[src/rtl/dmem_pkg.sv]
// Shared definitions for the data-memory arbiter: access sizes, FSM states
// and the default loader starvation limit.
package dmem_pkg;

    localparam logic [1:0] SZ_B = 2'b00;
    localparam logic [1:0] SZ_H = 2'b01;
    localparam logic [1:0] SZ_W = 2'b10;

    localparam int STARVE_LIMIT_DEFAULT = 4;

    typedef enum logic {
        IDLE  = 1'b0,
        MERGE = 1'b1
    } state_t;

    // Bytes are always aligned; any size other than byte/half is treated as word.
    function automatic logic is_misaligned(input logic [1:0] size, input logic [1:0] addr_lo);
        logic mis;
        case (size)
            SZ_B:    mis = 1'b0;
            SZ_H:    mis = addr_lo[0];
            default: mis = (addr_lo != 2'b00);
        endcase
        return mis;
    endfunction

endpackage

[src/rtl/dmem_arbiter_lane_mux.sv]
// Combinational byte-lane logic: extracts/extends sub-word loads and builds
// the merged word for sub-word stores from the word currently read.
module lane_mux
    import dmem_pkg::*;
(
    input  logic [1:0]  size_i,
    input  logic        unsigned_i,
    input  logic [1:0]  addr_lo_i,
    input  logic [31:0] rdata_i,
    input  logic [15:0] wdata_i,
    output logic [31:0] load_o,
    output logic [31:0] merged_o
);

    logic [4:0]  byteShift;
    logic [4:0]  halfShift;
    logic [7:0]  byteVal;
    logic [15:0] halfVal;

    assign byteShift = {addr_lo_i, 3'b000};
    assign halfShift = {addr_lo_i[1], 4'b0000};
    assign byteVal   = rdata_i[byteShift +: 8];
    assign halfVal   = rdata_i[halfShift +: 16];

    always_comb begin
        load_o = rdata_i;
        case (size_i)
            SZ_B:    load_o = unsigned_i ? {24'h000000, byteVal} : {{24{byteVal[7]}}, byteVal};
            SZ_H:    load_o = unsigned_i ? {16'h0000, halfVal} : {{16{halfVal[15]}}, halfVal};
            default: load_o = rdata_i;
        endcase
    end

    // Only the addressed lanes are replaced; the rest keep the word just read.
    always_comb begin
        merged_o = rdata_i;
        case (size_i)
            SZ_B:    merged_o[byteShift +: 8]  = wdata_i[7:0];
            SZ_H:    merged_o[halfShift +: 16] = wdata_i;
            default: merged_o = rdata_i;
        endcase
    end

endmodule

[src/rtl/dmem_arbiter.sv]
// Shares one single-port data memory between the core MEM stage and a loader,
// with starvation protection for the loader and read-modify-write sub-word stores.
module dmem_arbiter
    import dmem_pkg::*;
#(
    parameter int STARVE_LIMIT = STARVE_LIMIT_DEFAULT
) (
    input  logic        clk,
    input  logic        rst,

    input  logic        core_req,
    input  logic        core_we,
    input  logic [1:0]  core_size,
    input  logic        core_unsigned,
    input  logic [31:0] core_addr,
    input  logic [31:0] core_wdata,
    output logic [31:0] core_rdata,
    output logic        core_ready,
    output logic        core_misalign,

    input  logic        ld_req,
    input  logic        ld_we,
    input  logic [31:0] ld_addr,
    input  logic [31:0] ld_wdata,
    output logic [31:0] ld_rdata,
    output logic        ld_gnt,

    output logic        mem_store,
    output logic [31:0] mem_addr,
    output logic [31:0] mem_wdata,
    input  logic [31:0] mem_rdata
);

    localparam int CW = $clog2(STARVE_LIMIT + 1);
    localparam logic [CW-1:0] LIMIT = CW'(STARVE_LIMIT);

    state_t        state_q, state_d;
    logic [CW-1:0] starve_q, starve_d;
    logic [31:0]   merge_q, merge_d;
    logic [31:0]   maddr_q, maddr_d;

    logic [31:0]   loadData;
    logic [31:0]   mergedWord;
    logic          misaligned;
    logic          starved;
    logic          coreGrant;
    logic          ldGrant;
    logic [CW-1:0] starveInc;

    lane_mux u_lane_mux (
        .size_i     (core_size),
        .unsigned_i (core_unsigned),
        .addr_lo_i  (core_addr[1:0]),
        .rdata_i    (mem_rdata),
        .wdata_i    (core_wdata[15:0]),
        .load_o     (loadData),
        .merged_o   (mergedWord)
    );

    assign misaligned = is_misaligned(core_size, core_addr[1:0]);
    assign starved    = (starve_q == LIMIT) && ld_req;
    assign coreGrant  = core_req && !misaligned && !starved;
    assign ldGrant    = ld_req && !coreGrant;
    assign starveInc  = (starve_q == LIMIT) ? LIMIT : starve_q + CW'(1);

    always_ff @(posedge clk) begin
        if (rst) begin
            state_q  <= IDLE;
            starve_q <= '0;
            merge_q  <= '0;
            maddr_q  <= '0;
        end else begin
            state_q  <= state_d;
            starve_q <= starve_d;
            merge_q  <= merge_d;
            maddr_q  <= maddr_d;
        end
    end

    always_comb begin
        state_d       = state_q;
        starve_d      = starve_q;
        merge_d       = merge_q;
        maddr_d       = maddr_q;
        mem_store     = 1'b0;
        mem_addr      = '0;
        mem_wdata     = '0;
        core_rdata    = '0;
        core_ready    = 1'b0;
        core_misalign = 1'b0;
        ld_rdata      = '0;
        ld_gnt        = 1'b0;

        // Everything is suppressed while in reset, including a pending merge write.
        if (!rst) begin
            case (state_q)
                IDLE: begin
                    if (core_req && misaligned) begin
                        core_misalign = 1'b1;
                        core_ready    = 1'b1;
                    end

                    if (coreGrant) begin
                        mem_addr = core_addr;
                        if (!core_we) begin
                            core_rdata = loadData;
                            core_ready = 1'b1;
                        end else if (core_size == SZ_B || core_size == SZ_H) begin
                            merge_d = mergedWord;
                            maddr_d = {core_addr[31:2], 2'b00};
                            state_d = MERGE;
                        end else begin
                            mem_store  = 1'b1;
                            mem_wdata  = core_wdata;
                            core_ready = 1'b1;
                        end
                    end else if (ldGrant) begin
                        mem_addr  = ld_addr;
                        mem_store = ld_we;
                        mem_wdata = ld_wdata;
                        ld_rdata  = mem_rdata;
                        ld_gnt    = 1'b1;
                    end

                    if (!ld_req || ldGrant) begin
                        starve_d = '0;
                    end else if (coreGrant) begin
                        starve_d = starveInc;
                    end
                end

                MERGE: begin
                    mem_store  = 1'b1;
                    mem_addr   = maddr_q;
                    mem_wdata  = merge_q;
                    core_ready = 1'b1;
                    state_d    = IDLE;
                    starve_d   = ld_req ? starveInc : '0;
                end

                default: begin
                    state_d = IDLE;
                end
            endcase
        end
    end

endmodule
[config.mk]
export PLATFORM = asap7
export DESIGN_NAME = dmem_arbiter
export DESIGN_NICKNAME = d
export VERILOG_FILES = /design/src/rtl/dmem_pkg.sv /design/src/rtl/dmem_arbiter_lane_mux.sv /design/src/rtl/dmem_arbiter.sv
export SDC_FILE = /design/constraint.sdc
export NUM_CORES = 1
export LEC_CHECK = 0
export BUFFER_PORTS_ARGS = -buffer_cell BUFx2_ASAP7_75t_R
export CAP_MARGIN = 15
export CORE_MARGIN = 3
export CORE_UTILIZATION = 52
export CORNER = BC
export CTS_BUF_LIST = BUFx4_ASAP7_75t_R BUFx8_ASAP7_75t_R
export CTS_CLUSTER_DIAMETER = 8
export CTS_CLUSTER_SIZE = 40
export DETAILED_ROUTE_END_ITERATION = 8
export HOLD_SLACK_MARGIN = 12.0
export PLACE_DENSITY_LB_ADDON = 0.2
export SLEW_MARGIN = 20
export SYNTH_ARGS = -nofsm -noshare
export SYNTH_HDL_FRONTEND = slang
export SYNTH_SLANG_ARGS = --single-unit
[constraint.sdc]
# times in ps, capacitances in fF
create_clock -name clk -period 280 [get_ports clk]
set_input_delay 56 -clock clk [delete_from_list [all_inputs] [get_ports clk]]
set_output_delay 56 -clock clk [all_outputs]
set_load 2 [all_outputs]
**Word-level counts from Yosys, hierarchy flattened**

Cells that the tools add are included.

- Bits in registers: 66
- Input port bits: 169
- Output and inout port bits: 132
- Word-level logic and storage cells: 83

- $add $sub $neg: 3
- Eq/ne operators: 3
- Shift-type cells: 6
- Mux-type cells: 52
- Bitwise gates (word level): 1
- Reductions and logical operators: 14

Operators with widths:

| operator | count |
|---|---|
| 32-bit 2-to-1 mux | 18 |
| 32-bit one-hot mux with 2 select lines | 4 |
| 32-bit bitwise mux | 2 |
| 16-bit by 7-bit variable shift with 32-bit output (first input constant) | 1 |
| 8-bit by 7-bit variable shift with 32-bit output (first input constant) | 1 |
| 16-bit by 7-bit indexed part select with 32-bit output | 1 |
| 32-bit by 6-bit indexed part select with 16-bit output | 1 |
| 32-bit by 6-bit indexed part select with 8-bit output | 1 |
| 8-bit by 7-bit indexed part select with 32-bit output | 1 |
| 1-bit 2-to-1 mux | 19 |
| 5-bit negation with 7-bit output | 2 |
| 3-bit 2-to-1 mux | 4 |
| 1-bit one-hot mux with 2 select lines | 4 |
| 3-bit one-hot mux with 2 select lines | 1 |
| 1-bit logical AND | 5 |
| 1-bit logical NOT | 4 |
| 4-bit AND reduction | 1 |
| 3-bit by 1-bit adder with 3-bit output (second input constant) | 1 |
| 3-bit equality test (second input constant) | 1 |
| 3-bit != test (second input constant) | 1 |
| 2-bit by 1-bit equality test with 1-bit output (second input constant) | 1 |
| 2-bit logical NOT | 1 |
| 1-bit logical OR | 2 |
| 2-bit nonzero test | 1 |
| 1-bit inverter | 1 |

**Longest topological paths before layout**

Gate-level depths: netlist (run 1).

- Depth after elaboration: 11
- Mapped depth: 9
- Mapped depth without buffers: 5

**By module**

A second synthesis (run 1) with hierarchy kept.

- Cells, all modules: 862
- Area, all modules: 105.326 µm²

By module, submodules not included:

| module | times used | cells an instance | area an instance (µm²) | seq. area each (µm²) |
|---|---|---|---|---|
| dmem_arbiter | 1 | 580 | 77.901 | 19.246 |
| lane_mux | 1 | 282 | 27.425 | 0.000 |

**Least setup slack after synthesis (run 1)**

OpenSTA, ideal clock, no wires.

- Path type: input to output
- From: in core_size[0]
- To: out mem_wdata[29]
- Data arrival time: 222.3 ps
- Required time: 224.0 ps
- Slack: 1.7 ps
- Stages on the path: 9
- Path buffers: 4
- Cell sequence: BUFx6f -> OR2x2 -> BUFx6f -> AO22x2 -> AO21x2 -> BUFx6f -> BUFx12f -> AO221x1 -> OA211x2

- Longest elaborated chain between the ends: 11
- Elaborated cells between the ends (all ways): 15
- Those cells by class: 1 x eq/ne; 7 x mux; 7 x reduce/logical

Ends and longest elaborated chain:

| element | RTL line | source |
|---|---|---|
| from (decl) | dmem_arbiter.sv:13 | `input logic [1:0] core_size,` |
| 2-bit by 1-bit equality test with 1-bit output or 2-bit logical NOT (tied branches) | dmem_pkg.sv:19, dmem_arbiter.sv:108 |  |
| 1-bit one-hot mux with 2 select lines | dmem_pkg.sv:19 | `case (size)` |
| 1-bit logical NOT | dmem_arbiter.sv:62 | `assign coreGrant = core_req && !misaligned && !starved;` |
| 1-bit logical AND (2 in a row) | dmem_arbiter.sv:62 |  |
| 1-bit logical NOT | dmem_arbiter.sv:63 | `assign ldGrant = ld_req && !coreGrant;` |
| 1-bit logical AND | dmem_arbiter.sv:63 |  |
| 32-bit 2-to-1 mux | dmem_arbiter.sv:117 | `end else if (ldGrant) begin` |
| 32-bit 2-to-1 mux * | dmem_arbiter.sv:103 | `if (coreGrant) begin` |
| 32-bit one-hot mux with 2 select lines * | dmem_arbiter.sv:96 | `case (state_q)` |
| 32-bit 2-to-1 mux * | dmem_arbiter.sv:95 | `if (!rst) begin` |
| to (decl) | dmem_arbiter.sv:30 | `output logic [31:0] mem_wdata,` |

Mark *: on every way between the ends. The rest lies on a longest branch, timed or not.

**Worst setup path in the final report (run 1)**

- From: reg starve_q[0]
- To: out mem_wdata[7]

- Longest elaborated chain between the ends: 10

Ends and longest elaborated chain:

| element | RTL line | source |
|---|---|---|
| from (decl) | dmem_arbiter.sv:38 | `logic [CW-1:0] starve_q, starve_d;` |
| from (signal assigned) | dmem_arbiter.sv:74 | `starve_q <= starve_d;` |
| 3-bit equality test * | dmem_arbiter.sv:61 | `assign starved = (starve_q == LIMIT) && ld_req;` |
| 1-bit logical AND * | dmem_arbiter.sv:61 |  |
| 1-bit logical NOT * | dmem_arbiter.sv:62 |  |
| 1-bit logical AND * | dmem_arbiter.sv:62 |  |
| 1-bit logical NOT | dmem_arbiter.sv:63 |  |
| 1-bit logical AND | dmem_arbiter.sv:63 |  |
| 32-bit 2-to-1 mux | dmem_arbiter.sv:117 |  |
| 32-bit 2-to-1 mux * | dmem_arbiter.sv:103 |  |
| 32-bit one-hot mux with 2 select lines * | dmem_arbiter.sv:96 |  |
| 32-bit 2-to-1 mux * | dmem_arbiter.sv:95 |  |

Marks and branches as above.

==> results.yml, run 1 <==
synth:
  ys_seq_area_frac: 0.208
  synth.distinct_cells: 30
  post_synth_inst_count: 835
  syn-cell-area_um2: 92.4
  syn_avg_cell_area_um2: 0.111
  mappedNetlistNets: 1004
  synth.ff_latch_count: 66
  yosysWarningCount: 1
timing:
  maxSlewHeadroom: 0.575
  min_clock_period_post_route_ps: 304
  clock_skews_ps: 3.05
  rsz_0062_raised_after_global_routing: "yes"
  tightest_slew_ps: 136
  final.period_utilization: 1.08
  report.final.slew_viol_count: 0
  setup_slack_ps: -23.7
  finalSetupViolCount: 114
  max_clock_freq_mhz: 3290
  hold_viol: 0
placed_design:
  placedInstanceArea_um2: 115
  place.gp.congestion: 0.602
  io_buffers: 300
  post_detail_place_hpwl_um: 2770
finish:
  finish.instance_area_um2: 127
  syn2layout_area_growth_pct: 37.3
  drive_above_1_share: 0.620
  finish.utilization: 0.737
  nNetsFinal: 1299
  fillCellCount: 980
  insertedDiodeCount: 0
detailed_routing:
  avgRoutedWirePerCell_um: 2.96
  routed-via-count: 9730
  route.antenna.remaining_nets: 0
  drc: 0
  route.detailed.vias_per_inst: 7.90
  routed_wirelength_um: 3640
  drt_pass1_iterations: 4
  drtIter0Drc: 361
pwr:
  power.sequential.fraction: 0.337
  share_clk_of_total_power: 0.227
  power_per_cell_area_mw_per_mm2: 8870
  switchingPower_w: 0.000357
  internal_power_w: 0.000768
  leakagePower_nw: 95.5
  p_comb_frac: 0.436
  power_switching_share: 0.317
  irDropWorstVdd_uv: 3080
  total_power_w: 0.00112
critical_path:
  critical_path_class: "flop to output port"
  critical_path.startpoint_type: "flop"
  timing.critical_path.arrival_ps: 248
  critical_path_required_ps: 224
  crit_path_max_fanout: 6
  timing.critical_path.to_type: "output port"
cts:
  cts_tree: "done"
  cts_made_buffers: 9
  cts-htree-levels: 3
  clockRootBuffer: "BUFx4_ASAP7_75t_R"
  cts.sink_count: 66
  clock_latency_of_the_later_clocked_register_in_the_worst_skew_pair_ps: 47
  max-clock-path-buffers: 2
  path_clk_slew_ps: 18
global_route:
  wire_length_of_the_first_global_routing_pass_um: 5080
  grt_usage: 0.109
  gr-total-overflow: 0
  first_global_vias: 8480
  maximum_number_of_pins_on_one_net_before_global_route_repair: 128
floorplanning:
  die_width_um: 19.3
  pin_count: 301
  initial_utilization: 0.536
  dieArea_um2: 374
  dieHeight_um: 19.3
  std_cell_rows: 48
  floorplan.core_area_um2: 172
status:
  outcome: "finished with violations"
  failed_checks: "setup timing"
job:
  max_cap_viols: 0
min_path:
  hp-class: "input port to flop"
==> power by group through the flow <==
stage               clock [W]  combinational (W)  sequential (W)
floorplan                   0           0.000276        0.000392
global placement            0           0.000412        0.000392
detailed placement          0           0.000413        0.000392
CTS                  0.000257           0.000466        0.000380
global route         0.000268           0.000507        0.000380
finish               0.000255           0.000490        0.000379
==> layout make-up <==
cell class | instances | area [um^2] | area share
tap | 96 | 2.80 | 0.0221
clock inverter | 4 | 0.321 | 0.00253
timing repair buffer | 377 | 36.7 | 0.290
clock buffer | 12 | 1.30 | 0.0102
sequential | 66 | 19.3 | 0.152
multi-input combinational | 629 | 64.3 | 0.507
inverter | 47 | 2.10 | 0.0166
==> placed cells by master, fill, tap and decap left out, drive strengths merged <==
cell type,instances
AND2,76
AND3,85
AND5,2
AO21,70
AO22,16
AO221,32
AO32,3
AOI21,1
AOI211,2
AOI22,1
BUF,389
DFFHQN,66
INV,51
NAND2,75
NAND3,1
NOR2,2
NOR3,1
OA21,76
OA211,137
OAI21,4
OR2,8
OR3,27
OR4,9
XOR2,1
==> flip-flops by register name (all words and copies together), names as in the netlist <==
signal    flops
starve_q      3
merge_q      32
maddr_q      30
state_q       1
==> synthesized netlist by cell type <==
library cell | number | share of area
AND2x2_ASAP7_75t_R | 75 | 0.071
NOR3x1_ASAP7_75t_R | 1 | 0.0017
AO221x1_ASAP7_75t_R | 32 | 0.051
AND5x1_ASAP7_75t_R | 1 | 0.0013
BUFx6f_ASAP7_75t_R | 5 | 0.0079
BUFx12f_ASAP7_75t_R | 1 | 0.0028
OR2x2_ASAP7_75t_R | 8 | 0.0076
AND2x4_ASAP7_75t_R | 1 | 0.0016
DFFHQNx1_ASAP7_75t_R | 66 | 0.21
BUFx3_ASAP7_75t_R | 8 | 0.0076
AO22x2_ASAP7_75t_R | 1 | 0.0016
OAI21x1_ASAP7_75t_R | 4 | 0.0051
AO32x1_ASAP7_75t_R | 3 | 0.0038
AOI22x1_ASAP7_75t_R | 1 | 0.0016
INVx1_ASAP7_75t_R | 47 | 0.022
NAND3x1_ASAP7_75t_R | 1 | 0.0017
AND3x1_ASAP7_75t_R | 85 | 0.081
AO21x2_ASAP7_75t_R | 1 | 0.0011
OR3x1_ASAP7_75t_R | 27 | 0.026
AO22x1_ASAP7_75t_R | 15 | 0.021
AO21x1_ASAP7_75t_R | 69 | 0.065
OA211x2_ASAP7_75t_R | 137 | 0.17
NAND2x1_ASAP7_75t_R | 75 | 0.071
NOR2x1_ASAP7_75t_R | 2 | 0.0019
AOI211x1_ASAP7_75t_R | 2 | 0.0038
AOI21x1_ASAP7_75t_R | 1 | 0.0013
XOR2x2_ASAP7_75t_R | 1 | 0.0017
OR4x1_ASAP7_75t_R | 9 | 0.0099
OA21x2_ASAP7_75t_R | 76 | 0.084
BUFx2_ASAP7_75t_R | 80 | 0.063
==> path summary, 6_finish.rpt <==
kind / from / to / slack (ps) / depth (start not counted)
worst min-delay path: core_addr[3] / maddr_q[3] / 28 / 2
worst min register to register: merge_q[1] / merge_q[1] / 52 / 2
worst max-delay path: starve_q[0] / mem_wdata[7] / -24 / 8
worst max register to register: state_q / merge_q[27] / 31 / 6
==> cell families (layout without fill, tap and decap cells) <==
family | after synthesis | count (layout) | share of synthesized area
AO/OA/AOI/OAI | 342 | 342 | 0.412
XOR/XNOR | 1 | 1 | 0.00174
buffers and inverters | 141 | 440 | 0.104
flip-flops | 66 | 66 | 0.208
AND/OR/NAND/NOR | 285 | 286 | 0.274
==> per-stage QoR <==
step                      TNS (ps)  instances  worst slack (ps)  hold WS (ps)
final                        -1790       1231             -23.7          27.6
after CTS                    -1669       1220             -21.1          26.1
after global routing         -2618       1231             -30.9          23.9
after floorplan                  0        835              1.68          48.0
after detailed placement     -18.6       1187             -1.70          50.4
after global placement           0       1187             0.144          49.0
==> timing repair <==
action                                 CTS  global route
setup endpoints to repair              127           129
gates resized for setup                157            86
hold buffers                             0             0
pin swaps                               30            14
endpoints found under the hold margin    0             0
setup buffers                            9             5
cloned                                   8             6
==> worst max-delay path, cell delays in order, from the launching register on <==
cell and delay [ps]:
DFFHQNx1_ASAP7_75t_R 39, AND2x2_ASAP7_75t_R 18, AO32x1_ASAP7_75t_R 21, AO21x2_ASAP7_75t_R 22, BUFx6f_ASAP7_75t_R 17, BUFx12f_ASAP7_75t_R 15, AO221x1_ASAP7_75t_R 20, OA211x2_ASAP7_75t_R 29
BUFx6f_ASAP7_75t_R 15
==> per-layer routing <==
metal	wire length [um]	GRT usage	vias to the layer above
M7	0	0	-
M3	1500	0.187	934
M1	-	-	3663
M6	0	0	0
M2	1120	0.222	4923
M4	706	0.0743	210
M5	319	0.0582	0
(Power assumes the default switching activity.)
==> run 2, diff against run 1 <==
--- a/config.mk
+++ b/config.mk
@@ -7,6 +7,7 @@
 export LEC_CHECK = 0
 export BUFFER_PORTS_ARGS = -buffer_cell BUFx2_ASAP7_75t_R
 export CAP_MARGIN = 15
+export CORE_ASPECT_RATIO = 1.25
 export CORE_MARGIN = 3
 export CORE_UTILIZATION = 52
 export CORNER = BC
@@ -14,6 +15,7 @@
 export CTS_CLUSTER_DIAMETER = 8
 export CTS_CLUSTER_SIZE = 40
 export DETAILED_ROUTE_END_ITERATION = 8
+export GPL_TIMING_DRIVEN = 1
 export HOLD_SLACK_MARGIN = 12.0
 export PLACE_DENSITY_LB_ADDON = 0.2
 export SLEW_MARGIN = 20
==> run 2 against run 1 <==
  * The flow still finishes with violations (setup timing)
  * Power down 2.1%
  * Die area up 0.27%
  * Routed wire length up 2.1%
  * Count of clock-buffer cells in the layout down 1
  * Worst hold slack better by 1.1 ps
  * Combinational power down 2%
  * Setup slack better by 5.2 ps
  * Highest routed layer is now M6
==> results.yml, run 2 (synthesis gave the netlist of run 1 again) <==
status:
  outcome: "finished with violations"
  failed_checks: "setup timing"
timing:
  clock_skews_ps: 2.63
  report.final.slew_viol_count: 0
  hold_viol: 0
  final.period_utilization: 1.07
  finalSetupViolCount: 123
  setup_slack_ps: -18.5
  rsz_0062_raised_after_global_routing: "yes"
  max_clock_freq_mhz: 3350
  maxSlewHeadroom: 0.444
  hold_ws_ps: 28.8
  tightest_slew_ps: 178
  min_clock_period_post_route_ps: 299
critical_path:
  crit_path_max_fanout: 14
  worst_setup_path_startpoint: "starve_q[0]"
  crit_family: "compound AO/OA/AOI/OAI gates"
  worst-path-buf-inv: 2
  timing.critical_path.to_type: "output port"
  reg2reg_from: "starve_q[1]"
  timing.critical_path.arrival_ps: 243
  critical_path.startpoint_type: "flop"
  cpMaxStageDelayCell: "DFFHQNx1_ASAP7_75t_R"
  delay_of_the_slowest_cell_on_the_worst_path_ps: 42
  critical_path_class: "flop to output port"
  path_cells: "AND2x4, AO32x1, AO21x2, BUFx6f, AO221x1, OA211x2, BUFx3"
  critical_path_required_ps: 224
placed_design:
  io_buffers: 300
  place.gp.congestion: 0.592
  placedInstanceArea_um2: 115
  post_detail_place_hpwl_um: 2770
detailed_routing:
  drtIter0Drc: 355
  routed_wirelength_um: 3720
  route.antenna.remaining_nets: 0
  avgRoutedWirePerCell_um: 3.01
  drc: 0
  routed-via-count: 9994
  drt_pass1_iterations: 4
  route.detailed.vias_per_inst: 8.09
pwr:
  irDropWorstVdd_uv: 3130
  power_per_cell_area_mw_per_mm2: 8620
  total_power_w: 0.00110
  leakagePower_nw: 97.8
cts:
  path_clk_slew_ps: 17
  clock_latency_of_the_later_clocked_register_in_the_worst_skew_pair_ps: 46
  cts.sink_count: 66
  max-clock-path-buffers: 2
  hold_buffers: 0
  clockRootBuffer: "BUFx4_ASAP7_75t_R"
  cts_tree: "done"
  cts_made_buffers: 9
  cts-htree-levels: 3
floorplanning:
  die_width_um: 17.9
  pin_count: 301
  dieHeight_um: 20.9
  initial_utilization: 0.533
  std_cell_rows: 54
  floorplan.core_area_um2: 173
  dieArea_um2: 375
min_path:
  hp-class: "input port to flop"
  startpoint_of_the_lowest_slack_hold_path: "core_addr[27]"
global_route:
  maximum_number_of_pins_on_one_net_before_global_route_repair: 128
  grt_usage: 0.108
  gr-total-overflow: 0
  first_global_vias: 8320
  wire_length_of_the_first_global_routing_pass_um: 5030
finish:
  final_common_cell: "BUFx2_ASAP7_75t_R"
  fillCellCount: 939
  drive_above_1_share: 0.617
  reg.largest.list: "merge_q (32), maddr_q (30), starve_q (3)"
  syn2layout_area_growth_pct: 38.4
  top_register: "merge_q"
  largest_register_ffs: 32
  leading_cell_types_in_the_layout_fill_and_taps_excluded: "BUFx2_ASAP7_75t_R (170), OA211x2_ASAP7_75t_R (137), BUFx6f_ASAP7_75t_R (111)"
  finish.instance_area_um2: 128
  insertedDiodeCount: 0
  nNetsFinal: 1292
job:
  max_cap_viols: 0
-- run 2: worst reg2reg max path: stages, from the launching register on --
cell and delay (ps):
DFFHQNx2_ASAP7_75t_R 45, BUFx6f_ASAP7_75t_R 18, AND3x1_ASAP7_75t_R 16, BUFx3_ASAP7_75t_R 13
BUFx3_ASAP7_75t_R 12, BUFx3_ASAP7_75t_R 13, OR3x2_ASAP7_75t_R 40, BUFx3_ASAP7_75t_R 39
NAND2x1_ASAP7_75t_R 18, OA211x2_ASAP7_75t_R 21
-- run 2: path summary, 6_finish.rpt --
| check | depth (start not counted) | slack, ps | end |
|---|---|---|---|
| setup / recovery | 7 | -19 | mem_wdata[8] |
| hold / removal | 2 | 29 | maddr_q[27] |
| setup reg to reg | 9 | 37 | maddr_q[17] |
| hold reg to reg | 2 | 52 | merge_q[3] |
-- run 2: cell type report --
class	instances	area [um^2]	area share
flip-flops and latches	66	19.3	0.151
repair buffers	370	37.3	0.292
inverters	47	2.08	0.0163
clock buffers	11	1.20	0.00936
multi-input cells	629	64.5	0.504
well taps	108	3.15	0.0246
clock inverters	5	0.350	0.00274
-- run 2: per-stage QoR --
stage	setup WS [ps]	TNS (ps)	util	instances
after floorplan	1.68	0	-	835
after global placement	-1.88	-19.6	0.665	1196
after detailed placement	-2.65	-33.0	0.665	1196
after CTS	-18.1	-1021	0.703	1221
after global routing	-25.9	-2083	0.738	1236
final	-18.5	-1202	0.738	1236
-- run 2: layer usage --
layer  routed length (um)  vias to the layer above  global-route usage
M7                      0                        -                   0
M6                      2                        0                   0
M5                    316                        2              0.0583
M4                    680                      168              0.0801
M3                   1550                      957               0.184
M2                   1170                     5218               0.213
M1                      -                     3649                   -
-- run 2: power by group --
| group | total, W | switching [W] | internal (W) |
|---|---|---|---|
| logic | 0.000479 | 0.000210 | 0.000269 |
| registers | 0.000380 | 0.00000763 | 0.000372 |
| clock network | 0.000243 | 0.000135 | 0.000109 |
-- run 2: what timing repair did --
item                       4_1_cts  5_1_grt
setup endpoints to repair      129      129
gates resized for setup        154      103
cloned                           5        6
setup buffers                    4        9
pin swaps                       33       15
==> run 3, diff against run 2 <==
--- a/config.mk
+++ b/config.mk
@@ -6,7 +6,7 @@
 export NUM_CORES = 1
 export LEC_CHECK = 0
 export BUFFER_PORTS_ARGS = -buffer_cell BUFx2_ASAP7_75t_R
-export CAP_MARGIN = 15
+export CAP_MARGIN = 20
 export CORE_ASPECT_RATIO = 1.25
 export CORE_MARGIN = 3
 export CORE_UTILIZATION = 52
@@ -17,7 +17,7 @@
 export DETAILED_ROUTE_END_ITERATION = 8
 export GPL_TIMING_DRIVEN = 1
 export HOLD_SLACK_MARGIN = 12.0
-export PLACE_DENSITY_LB_ADDON = 0.2
+export PLACE_DENSITY = 0.84
 export SLEW_MARGIN = 20
 export SYNTH_ARGS = -nofsm -noshare
 export SYNTH_HDL_FRONTEND = slang
==> run 3 against run 2 <==
  * The flow still finishes with violations (setup timing)
  * Die area is the same
  * Sequential cell count is the same
  * Global-route usage is essentially flat
  * Utilization shrank 3.2 points
  * Sequential share of layout area grew 0.68 points
  * Sequential power is essentially flat
  * Power shrank 3.0%
  * Highest routed layer is now M5
  * Clock power grew 2%
  * Largest power group unchanged
  * Worst hold slack lost 1.8 ps
==> results.yml, run 3 (synthesis gave the netlist of run 1 again) <==
floorplanning:
  std_cell_rows: 54
  pin_count: 301
  die_width_um: 17.9
  dieArea_um2: 375
  floorplan.core_area_um2: 173
  dieHeight_um: 20.9
  initial_utilization: 0.533
pwr:
  power_per_cell_area_mw_per_mm2: 8730
  total_power_w: 0.00107
  irDropWorstVdd_uv: 2880
  leakagePower_nw: 90.0
global_route:
  wire_length_of_the_first_global_routing_pass_um: 5030
  maximum_number_of_pins_on_one_net_before_global_route_repair: 128
  gr-total-overflow: 0
  grt_usage: 0.108
  first_global_vias: 8466
detailed_routing:
  drtIter0Drc: 366
  routed_wirelength_um: 3650
  routed-via-count: 9918
  drc: 0
  route.detailed.vias_per_inst: 8.12
  drt_pass1_iterations: 4
  route.antenna.remaining_nets: 0
  avgRoutedWirePerCell_um: 2.99
finish:
  stdcell_count: 1221
  layout.area.seq_um2: 19.3
  leading_cell_types_in_the_layout_fill_and_taps_excluded: "BUFx2_ASAP7_75t_R (244), OA211x2_ASAP7_75t_R (137), AND3x1_ASAP7_75t_R (83)"
  top_register: "merge_q"
  final_common_cell: "BUFx2_ASAP7_75t_R"
  multiInputGateArea_um2: 64.4
  syn2layout_area_growth_pct: 32.4
  largest_register_ffs: 32
  fillCellCount: 925
  drive_above_1_share: 0.612
  insertedDiodeCount: 0
  nNetsFinal: 1277
  reg.largest.list: "merge_q (32), maddr_q (30), starve_q (3)"
timing:
  rsz_0062_raised_after_global_routing: "yes"
  setup-tns-final_ps: -1688
  hold_viol: 0
  max_clock_freq_mhz: 3310
  hold_ws_ps: 26.9
  setup_slack_ps: -22.0
  min_clock_period_post_route_ps: 302
  final.period_utilization: 1.08
  finalSetupViolCount: 128
  report.final.slew_viol_count: 0
  clock_skews_ps: 2.95
  maxSlewHeadroom: 0.588
  tightest_slew_ps: 132
min_path:
  hp-class: "input port to flop"
  min_delay_path_depth: 2
cts:
  path_clk_slew_ps: 18
  cts_made_buffers: 9
  max-clock-path-buffers: 2
  cts-htree-levels: 3
  cts.sink_count: 66
  clock_latency_of_the_later_clocked_register_in_the_worst_skew_pair_ps: 47
  cts_tree: "done"
  clockRootBuffer: "BUFx4_ASAP7_75t_R"
critical_path:
  critical_path_class: "flop to output port"
  delay_of_the_slowest_cell_on_the_worst_path_ps: 43
  timing.critical_path.arrival_ps: 246
  timing.critical_path.to_type: "output port"
  worst-path-buf-inv: 2
  critical_path_required_ps: 224
  path_cells: "AND2x4, AO32x1, AO21x2, BUFx6f, AO221x1, OA211x2, BUFx6f"
  wp_depth: 7
  cpMaxStageDelayCell: "DFFHQNx1_ASAP7_75t_R"
  crit_path_max_fanout: 23
  cp_most_frequent_cell: "BUFx6f_ASAP7_75t_R"
  critical_path.startpoint_type: "flop"
  crit_family: "compound AO/OA/AOI/OAI gates"
  worst_reg2reg_path_depth: 6
placed_design:
  place.gp.congestion: 0.569
  post_detail_place_hpwl_um: 2810
  io_buffers: 300
  post-place-cells: 1194
status:
  failed_checks: "setup timing"
  outcome: "finished with violations"
job:
  max_cap_viols: 0
-- run 3: what timing repair did --
item / 4_1_cts / 5_1_grt
hold endpoints to repair: 0 / 0
pin swaps: 1 / 16
hold buffers: 0 / 0
gates resized for setup: 38 / 99
setup buffers: 2 / 2
setup endpoints to repair: 129 / 129
gates cloned: 2 / 5
-- run 3: path summary, 6_finish.rpt --
path / slack [ps] / start / endpoint
setup reg to reg: 66 / state_q / merge_q[8]
hold / removal: 27 / core_addr[17] / maddr_q[17]
setup / recovery: -22 / starve_q[0] / mem_wdata[24]
hold reg to reg: 52 / merge_q[6] / merge_q[6]
-- run 3: stage by stage --
stage | util | setup WS (ps) | instance area [um^2]
final | 0.706 | -22.0 | 122
after CTS | 0.679 | -18.7 | 118
after floorplan | - | 1.68 | 92.4
after global placement | 0.662 | 4.69 | 115
after detailed placement | 0.662 | 3.27 | 115
after global routing | 0.706 | -27.7 | 122
-- run 3: power by group --
group | switching (W) | internal, W | total [W] | leakage [nW]
Clock | 0.000138 | 0.000109 | 0.000247 | 1.14
Combinational | 0.000202 | 0.000239 | 0.000442 | 78.0
Sequential | 0.00000781 | 0.000372 | 0.000380 | 10.9
Total | 0.000348 | 0.000720 | 0.00107 | 90.0
-- run 3: worst register-to-register path, delay by kind of cell, from the launching register on --
family,cells,stage delay (ps)
AND/OR/NAND/NOR,3,107
flip-flops,1,48
buffers and inverters,2,41
AO/OA/AOI/OAI,1,16
-- run 3: metal layers --
metal,GRT usage,routed length [um],vias to the layer above
M1,-,-,3619
M2,0.204,1050,5102
M3,0.186,1520,998
M4,0.0856,757,199
M5,0.0607,322,0
M6,0,0,0
M7,0,0,-
-- run 3: area by class of cell --
cell class / instances / share of cell area
clock buffer: 11 / 0.00977
clock inverter: 5 / 0.00286
sequential: 66 / 0.157
inverter: 47 / 0.0172
timing repair buffer: 355 / 0.260
multi-input combinational: 629 / 0.527
tap: 108 / 0.0257
